[config.mk]
export PLATFORM = asap7
export DESIGN_NAME = sa_perf_monitor_flat
export DESIGN_NICKNAME = d
export VERILOG_FILES = /design/src/rtl/sa_perf_monitor_if.sv /design/src/rtl/sa_perf_monitor.sv /design/src/flat_wrapper.sv
export SDC_FILE = /design/constraint.sdc
export NUM_CORES = 2
export LEC_CHECK = 0
export ABC_AREA = 1
export BUFFER_PORTS_ARGS = -buffer_cell BUFx2_ASAP7_75t_R
export CORE_UTILIZATION = 60
export CORNER = TC
export CTS_CLUSTER_DIAMETER = 8
export DETAILED_ROUTE_END_ITERATION = 12
export PLACE_DENSITY = 0.79
export RECOVER_POWER = 100
export SLEW_MARGIN = 10
export SYNTH_ARGS = -nofsm -noshare
export SYNTH_HDL_FRONTEND = slang
export SYNTH_SLANG_ARGS = --single-unit
[constraint.sdc]
# times in ps, capacitances in fF
create_clock -name CLK -period 800 [get_ports CLK]
set_input_delay 80 -clock CLK [delete_from_list [all_inputs] [get_ports CLK]]
set_output_delay 80 -clock CLK [all_outputs]
set_load 5 [all_outputs]
[src/rtl/sa_perf_monitor_if.sv]
// Bus bundle for sa_perf_monitor: per-channel job events, timeout limit,
// counter read request/response and per-channel status flags.
interface sa_perf_monitor_if #(
   parameter int NUM_CH      = 4,
   parameter int NUM_CH_LOG2 = 2,
   parameter int CNT_BWIDTH  = 32
);
   logic                   CLEAR_in;
   logic [NUM_CH-1:0]      START_in;
   logic [NUM_CH-1:0]      DONE_in;
   logic [NUM_CH-1:0]      STALL_in;
   logic [CNT_BWIDTH-1:0]  TIMEOUT_in;
   logic                   RD_EN_in;
   logic [NUM_CH_LOG2-1:0] RD_CH_in;
   logic [2:0]             RD_SEL_in;
   logic                   RD_VALID_out;
   logic [CNT_BWIDTH-1:0]  RD_DATA_out;
   logic [NUM_CH-1:0]      BUSY_out;
   logic [NUM_CH-1:0]      TIMEOUT_out;
   logic [NUM_CH-1:0]      ERR_out;

   modport master (
      output CLEAR_in, START_in, DONE_in, STALL_in, TIMEOUT_in,
      output RD_EN_in, RD_CH_in, RD_SEL_in,
      input  RD_VALID_out, RD_DATA_out, BUSY_out, TIMEOUT_out, ERR_out
   );

   modport slave (
      input  CLEAR_in, START_in, DONE_in, STALL_in, TIMEOUT_in,
      input  RD_EN_in, RD_CH_in, RD_SEL_in,
      output RD_VALID_out, RD_DATA_out, BUSY_out, TIMEOUT_out, ERR_out
   );
endinterface

[src/rtl/sa_perf_monitor.sv]
// Per-channel job monitor (IDLE/RUN/HALT) with saturating counters and registered readback.
// Define SA_PERF_MINMAX_EN to build per-channel MIN_LAT/MAX_LAT tracking.
module sa_perf_monitor #(
   parameter int NUM_CH      = 4,
   parameter int NUM_CH_LOG2 = 2,
   parameter int CNT_BWIDTH  = 32
) (
   input  logic             CLK,
   input  logic             RST,
   sa_perf_monitor_if.slave bus
);
   typedef enum logic [1:0] {S_IDLE, S_RUN, S_HALT} state_t;
   typedef logic [CNT_BWIDTH-1:0] cnt_t;

   state_t state_q [NUM_CH];
   state_t state_d [NUM_CH];

   cnt_t run_cnt   [NUM_CH];
   cnt_t last_lat  [NUM_CH];
   cnt_t job_cnt   [NUM_CH];
   cnt_t stall_cnt [NUM_CH];
   cnt_t busy_cnt  [NUM_CH];
`ifdef SA_PERF_MINMAX_EN
   cnt_t min_lat   [NUM_CH];
   cnt_t max_lat   [NUM_CH];
`endif

   logic [NUM_CH-1:0] start_evt, done_evt, count_evt, err_evt, to_evt, busy_vec;
   logic [NUM_CH-1:0] to_q, err_q;
   logic [NUM_CH_LOG2-1:0] rd_ch;
   logic rd_valid_q;
   cnt_t rd_data_q, rd_mux;

   function automatic cnt_t sat_inc(input cnt_t v);
      return (&v) ? v : v + cnt_t'(1);
   endfunction

   always_comb begin
      start_evt = '0;
      done_evt  = '0;
      count_evt = '0;
      err_evt   = '0;
      to_evt    = '0;
      busy_vec  = '0;
      for (int unsigned c = 0; c < NUM_CH; c++) begin
         state_d[c] = state_q[c];
         case (state_q[c])
            S_IDLE: begin
               if (bus.START_in[c]) begin
                  state_d[c]   = S_RUN;
                  start_evt[c] = 1'b1;
               end
            end
            S_RUN: begin
               busy_vec[c] = 1'b1;
               if (bus.DONE_in[c]) begin
                  state_d[c]  = S_IDLE;
                  done_evt[c] = 1'b1;
               end else begin
                  count_evt[c] = 1'b1;
                  err_evt[c]   = bus.START_in[c];
                  if ((bus.TIMEOUT_in != '0) && (run_cnt[c] == bus.TIMEOUT_in)) begin
                     state_d[c] = S_HALT;
                     to_evt[c]  = 1'b1;
                  end
               end
            end
            S_HALT: begin
               if (bus.DONE_in[c]) state_d[c] = S_IDLE;
            end
            default: state_d[c] = S_IDLE;
         endcase
         if (bus.CLEAR_in) state_d[c] = S_IDLE;
      end
   end

   always_ff @(posedge CLK) begin
      if (RST) begin
         rd_valid_q <= 1'b0;
         rd_data_q  <= '0;
         to_q       <= '0;
         err_q      <= '0;
         for (int unsigned c = 0; c < NUM_CH; c++) begin
            state_q[c]   <= S_IDLE;
            run_cnt[c]   <= '0;
            last_lat[c]  <= '0;
            job_cnt[c]   <= '0;
            stall_cnt[c] <= '0;
            busy_cnt[c]  <= '0;
`ifdef SA_PERF_MINMAX_EN
            min_lat[c]   <= '1;
            max_lat[c]   <= '0;
`endif
         end
      end else begin
         // The read captures pre-update counters and survives a same-cycle CLEAR.
         rd_valid_q <= bus.RD_EN_in;
         if (bus.RD_EN_in) rd_data_q <= rd_mux;
         for (int unsigned c = 0; c < NUM_CH; c++) begin
            state_q[c] <= state_d[c];
            if (bus.CLEAR_in) begin
               run_cnt[c]   <= '0;
               last_lat[c]  <= '0;
               job_cnt[c]   <= '0;
               stall_cnt[c] <= '0;
               busy_cnt[c]  <= '0;
               to_q[c]      <= 1'b0;
               err_q[c]     <= 1'b0;
`ifdef SA_PERF_MINMAX_EN
               min_lat[c]   <= '1;
               max_lat[c]   <= '0;
`endif
            end else begin
               if (start_evt[c]) begin
                  run_cnt[c] <= cnt_t'(1);
               end else if (count_evt[c]) begin
                  run_cnt[c]  <= sat_inc(run_cnt[c]);
                  busy_cnt[c] <= sat_inc(busy_cnt[c]);
                  if (bus.STALL_in[c]) stall_cnt[c] <= sat_inc(stall_cnt[c]);
               end
               if (done_evt[c]) begin
                  last_lat[c] <= run_cnt[c];
                  job_cnt[c]  <= sat_inc(job_cnt[c]);
`ifdef SA_PERF_MINMAX_EN
                  if (run_cnt[c] < min_lat[c]) min_lat[c] <= run_cnt[c];
                  if (run_cnt[c] > max_lat[c]) max_lat[c] <= run_cnt[c];
`endif
               end
               if (err_evt[c]) err_q[c] <= 1'b1;
               if (to_evt[c])  to_q[c]  <= 1'b1;
            end
         end
      end
   end

   assign rd_ch = bus.RD_CH_in;

   // Out-of-range channels match no loop index and fall through to zero.
   always_comb begin
      rd_mux = '0;
      for (int unsigned c = 0; c < NUM_CH; c++) begin
         if (32'(rd_ch) == c) begin
            case (bus.RD_SEL_in)
               3'd0:    rd_mux = last_lat[c];
               3'd1:    rd_mux = job_cnt[c];
               3'd2:    rd_mux = stall_cnt[c];
               3'd3:    rd_mux = busy_cnt[c];
`ifdef SA_PERF_MINMAX_EN
               3'd4:    rd_mux = min_lat[c];
               3'd5:    rd_mux = max_lat[c];
`endif
               default: rd_mux = '0;
            endcase
         end
      end
   end

   assign bus.RD_VALID_out = rd_valid_q;
   assign bus.RD_DATA_out  = rd_data_q;
   assign bus.BUSY_out     = busy_vec;
   assign bus.TIMEOUT_out  = to_q;
   assign bus.ERR_out      = err_q;
endmodule

[src/flat_wrapper.sv]
// flat-port wrapper written by rule: the top's interface ports become plain ports
module sa_perf_monitor_flat 
#(
   parameter int NUM_CH      = 4,
   parameter int NUM_CH_LOG2 = 2,
   parameter int CNT_BWIDTH  = 32
)
  (CLK, RST, bus_CLEAR_in, bus_START_in, bus_DONE_in, bus_STALL_in, bus_TIMEOUT_in, bus_RD_EN_in, bus_RD_CH_in, bus_RD_SEL_in, bus_RD_VALID_out, bus_RD_DATA_out, bus_BUSY_out, bus_TIMEOUT_out, bus_ERR_out);
  sa_perf_monitor_if #(.NUM_CH(NUM_CH), .NUM_CH_LOG2(NUM_CH_LOG2), .CNT_BWIDTH(CNT_BWIDTH)) bus_i ();
  input  logic CLK;
  input  logic RST;
  input wire logic [$bits(bus_i.CLEAR_in)-1:0] bus_CLEAR_in;
  input wire logic [$bits(bus_i.START_in)-1:0] bus_START_in;
  input wire logic [$bits(bus_i.DONE_in)-1:0] bus_DONE_in;
  input wire logic [$bits(bus_i.STALL_in)-1:0] bus_STALL_in;
  input wire logic [$bits(bus_i.TIMEOUT_in)-1:0] bus_TIMEOUT_in;
  input wire logic [$bits(bus_i.RD_EN_in)-1:0] bus_RD_EN_in;
  input wire logic [$bits(bus_i.RD_CH_in)-1:0] bus_RD_CH_in;
  input wire logic [$bits(bus_i.RD_SEL_in)-1:0] bus_RD_SEL_in;
  output wire logic [$bits(bus_i.RD_VALID_out)-1:0] bus_RD_VALID_out;
  output wire logic [$bits(bus_i.RD_DATA_out)-1:0] bus_RD_DATA_out;
  output wire logic [$bits(bus_i.BUSY_out)-1:0] bus_BUSY_out;
  output wire logic [$bits(bus_i.TIMEOUT_out)-1:0] bus_TIMEOUT_out;
  output wire logic [$bits(bus_i.ERR_out)-1:0] bus_ERR_out;
  assign bus_i.CLEAR_in = bus_CLEAR_in;
  assign bus_i.START_in = bus_START_in;
  assign bus_i.DONE_in = bus_DONE_in;
  assign bus_i.STALL_in = bus_STALL_in;
  assign bus_i.TIMEOUT_in = bus_TIMEOUT_in;
  assign bus_i.RD_EN_in = bus_RD_EN_in;
  assign bus_i.RD_CH_in = bus_RD_CH_in;
  assign bus_i.RD_SEL_in = bus_RD_SEL_in;
  assign bus_RD_VALID_out = bus_i.RD_VALID_out;
  assign bus_RD_DATA_out = bus_i.RD_DATA_out;
  assign bus_BUSY_out = bus_i.BUSY_out;
  assign bus_TIMEOUT_out = bus_i.TIMEOUT_out;
  assign bus_ERR_out = bus_i.ERR_out;
  sa_perf_monitor #(.NUM_CH(NUM_CH), .NUM_CH_LOG2(NUM_CH_LOG2), .CNT_BWIDTH(CNT_BWIDTH)) u_core (.CLK(CLK), .RST(RST), .bus(bus_i));
endmodule
==> impl_metrics.yaml <==
status:
  run_status: "finished, violations left"
  failing_checks: "slew limit"
yosys:
  synth.top_cells.by_area: "DFFHQNx1_ASAP7_75t_R 30%, XOR2x2_ASAP7_75t_R 8.2%, NOR2x1_ASAP7_75t_R 7.4%"
  synth-async-reset-ratio: 0
  register_bit_total_from_synthesis: 689
  synthesis.area_per_instance_um2: 0.124
  netlist_area_um2: 673
  post_synth_inst_count: 5427
  synth-seq-area-share: 0.299
  yosysUniqueCellTypes: 43
  synthDominantCellAreaShare: 0.299
  synth_warnings: 1
  synthesis.nets: 5480
  synth_area_leader_cell: "DFFHQNx1_ASAP7_75t_R"
  synthFlopType: "DFFHQNx1_ASAP7_75t_R"
timing:
  number_of_failing_setup_endpoints_in_the_final_timing_report: 0
  max_freq_mhz: 1450
  fin_crit_sh: 0.864
  rsz0062_at_grt: "false"
  timing.clock.skew_ps: 12.0
  final.setup.tns_ps: 0
  hold_viol: 0
  worst_slew_margin_rel: -0.126
  worst-slew-pin-transition_ps: 360
  final_slew_viol_count: 137
  shortest_clock_period_the_worst_path_allows_after_layout_ps: 691
  worst_hold_slack_ps: 10.5
clocking:
  tritoncts.num_buffers: 50
  insertion_delay_ps: 109
  clockBufferDepth: 3
  cts_num_sinks: 689
  root_buffer: "BUFx8_ASAP7_75t_R"
  cts.htree.levels: 2
  cts_tree: "done"
  path_clk_slew_ps: 18
global_route:
  grt_pass1_wl_um: 24900
  grt-ovfl-total: 0
  grt_usage: 0.160
  grt_max_degree: 98
  via_count_of_the_first_global_routing_pass: 41700
setup_path:
  worst-path-max-fanout: 52
  r2r_start: "u_core.state_q[0][0]"
  worstSetupPathType: "in -> reg"
  timing.critical_path.to_type: "register"
  path_cells: "BUFx2 -> NOR2x1 -> BUFx2 -> AND3x1 -> INVx1 -> BUFx2 -> OR3x1 -> NAND2x1"
  r2r_setup_slack_ps: 231
  crit-reg2reg-capture: "u_core.run_cnt[0][6]"
  worst_r2r_path_depth: 8
  timing.critical_path.mode_cell: "BUFx2_ASAP7_75t_R"
  cp.arrival_ps: 778
  delay_of_the_slowest_cell_on_the_worst_path_ps: 160
  cp-start-kind: "input port"
  worst-endpoint-required_ps: 886
  cp-endpoint: "u_core.busy_cnt[0][40]"
  crit_slowest_cell: "BUFx2_ASAP7_75t_R"
  timing.critical_path.from: "RST"
power_and_ir_drop:
  power.leakage_nw: 593
  power.clock.fraction: 0.463
  sequentialPowerShare: 0.473
  p_switching_uw: 557
  p_per_area_mw_per_mm2: 3130
  power.internal_mw: 1.62
  irDropWorstVdd_uv: 2440
  power.switching_fraction: 0.256
  combinational_cell_fraction_of_total_power: 0.065
  power_mw: 2.18
route:
  detail-route-antenna-nets: 0
  vias_per_cell: 8.40
  drc: 0
  detailroute.wirelength.m4_um: 2270
  postRouteWirelength_um: 17300
  drt_iter0_markers: 938
  m2_length_um: 5610
  wl_per_cell_um: 3.03
  m3_wire_length_um: 8810
  detailedRoute.firstPassIterationCount: 4
  routed-via-count: 47900
layout:
  most-common-layout-cells: "779 x INVx1_ASAP7_75t_R, 689 x DFFHQNx1_ASAP7_75t_R, 576 x NOR2x1_ASAP7_75t_R"
  area_delta_synth_final_pct: 3.45
  layout_commonest_cell: "INVx1_ASAP7_75t_R"
  layout-drive-gt1-share: 0.177
  antenna_cells: 0
  utilization_of_the_core_after_routing: 0.627
  fin_nets: 5406
placed_design:
  routabilityCongestion: 0.642
  placement.io_buffers: 97
  hpwlAfterDp_um: 13300
die:
  design.die.area_mm2: 0.00126
  initial_utilization: 0.606
  design.portCount: 98
  die_height_um: 35.5
  placeableCoreArea_mm2: 0.00111
  dieWidth_um: 35.5
  floorplan.rows: 123
flow_run:
  number_of_max_cap_violations: 0
worst_hold_path:
  hold_class: "in -> reg"
## metal layers
layer	global-route usage	share of wire
M7	0	0
M6	0	0.00035
M5	0.0349	0.032
M4	0.0443	0.13
M3	0.344	0.51
M2	0.350	0.33
## through the flow
step,cell area [um2],cells,setup slack (ps)
floorplan,673,5427,464
global placement,671,5601,160
detailed placement,671,5601,156
CTS,697,5700,270
global route,696,5701,123
finish,696,5701,109
## cells by family after synthesis
| logic type | share of synthesized area |
|---|---|
| flip-flops | 0.299 |
| AO/OA/AOI/OAI | 0.245 |
| AND/OR/NAND/NOR | 0.276 |
| buffers and inverters | 0.0831 |
| XOR/XNOR | 0.0965 |
## timing repair
item	in CTS	in global routing
endpoints found under the hold margin	7	0
gates resized for setup	0	0
hold buffers	7	0
setup buffers	0	0
## final cells by class
| class | count | area (um2) |
|---|---|---|
| multi-input combinational | 3686 | 415 |
| tap | 308 | 8.98 |
| clock buffer | 67 | 19.7 |
| inverter | 787 | 34.6 |
| sequential | 689 | 201 |
| timing repair buffer | 139 | 11.0 |
| fill | 5822 | 414 |
| clock inverter | 25 | 5.32 |
## Yosys cell counts (16+ instances only)
| cell | n |
|---|---|
| INVx1_ASAP7_75t_R | 774 |
| DFFHQNx1_ASAP7_75t_R | 689 |
| NOR2x1_ASAP7_75t_R | 570 |
| NAND2x1_ASAP7_75t_R | 536 |
| OAI21x1_ASAP7_75t_R | 372 |
| XOR2x2_ASAP7_75t_R | 342 |
| AND3x1_ASAP7_75t_R | 244 |
| BUFx2_ASAP7_75t_R | 220 |
| AO21x1_ASAP7_75t_R | 204 |
| AO22x1_ASAP7_75t_R | 193 |
| AND2x2_ASAP7_75t_R | 169 |
| OAI22x1_ASAP7_75t_R | 166 |
| AOI21x1_ASAP7_75t_R | 160 |
| AOI22x1_ASAP7_75t_R | 134 |
| NAND3x1_ASAP7_75t_R | 115 |
| OR3x1_ASAP7_75t_R | 72 |
| NOR3x1_ASAP7_75t_R | 70 |
| OA21x2_ASAP7_75t_R | 67 |
| AND4x1_ASAP7_75t_R | 63 |
| XNOR2x2_ASAP7_75t_R | 63 |
| OA22x2_ASAP7_75t_R | 36 |
| OR4x1_ASAP7_75t_R | 32 |
| BUFx3_ASAP7_75t_R | 25 |
| NOR2x2_ASAP7_75t_R | 22 |
| AO32x1_ASAP7_75t_R | 16 |
## flip-flops by register name (all words and copies together) (netlist names)
register,count
u_core.job_cnt,128
u_core.bus.TIMEOUT_out,4
u_core.run_cnt,128
u_core.stall_cnt,128
u_core.state_q,8
u_core.bus.RD_DATA_out,32
u_core.bus.ERR_out,4
u_core.busy_cnt,128
u_core.bus.RD_VALID_out,1
u_core.last_lat,128
## critical path, delay by kind of cell
kind                   cells  cell delay [ps]
AND/OR/NAND/NOR            4              173
buffers and inverters      4              460
## power groups by stage
stage | combinational [mW] | sequential, mW | clock (mW)
CTS | 0.139 | 1.03 | 1.00
global placement | 0.137 | 1.06 | 0
detailed placement | 0.138 | 1.06 | 0
global route | 0.144 | 1.03 | 1.04
finish | 0.141 | 1.03 | 1.01
floorplan | 0.116 | 1.06 | 0
## how the worst min path moves through the flow
stage | cells past startpoint | to | slack (ps) | start
finish | 3 | u_core.stall_cnt[0][32] | 10 | bus_STALL_in[1]
global route | 3 | u_core.stall_cnt[0][32] | 3 | bus_STALL_in[1]
CTS | 3 | u_core.stall_cnt[0][32] | 2 | bus_STALL_in[1]
detailed placement | 1 | u_core.busy_cnt[0][17] | 51 | u_core.busy_cnt[0][17]
global placement | 1 | u_core.busy_cnt[0][16] | 51 | u_core.busy_cnt[0][16]
floorplan | 1 | u_core.busy_cnt[0][16] | 49 | u_core.busy_cnt[0][16]
Power figures use the tool's default switching activity.
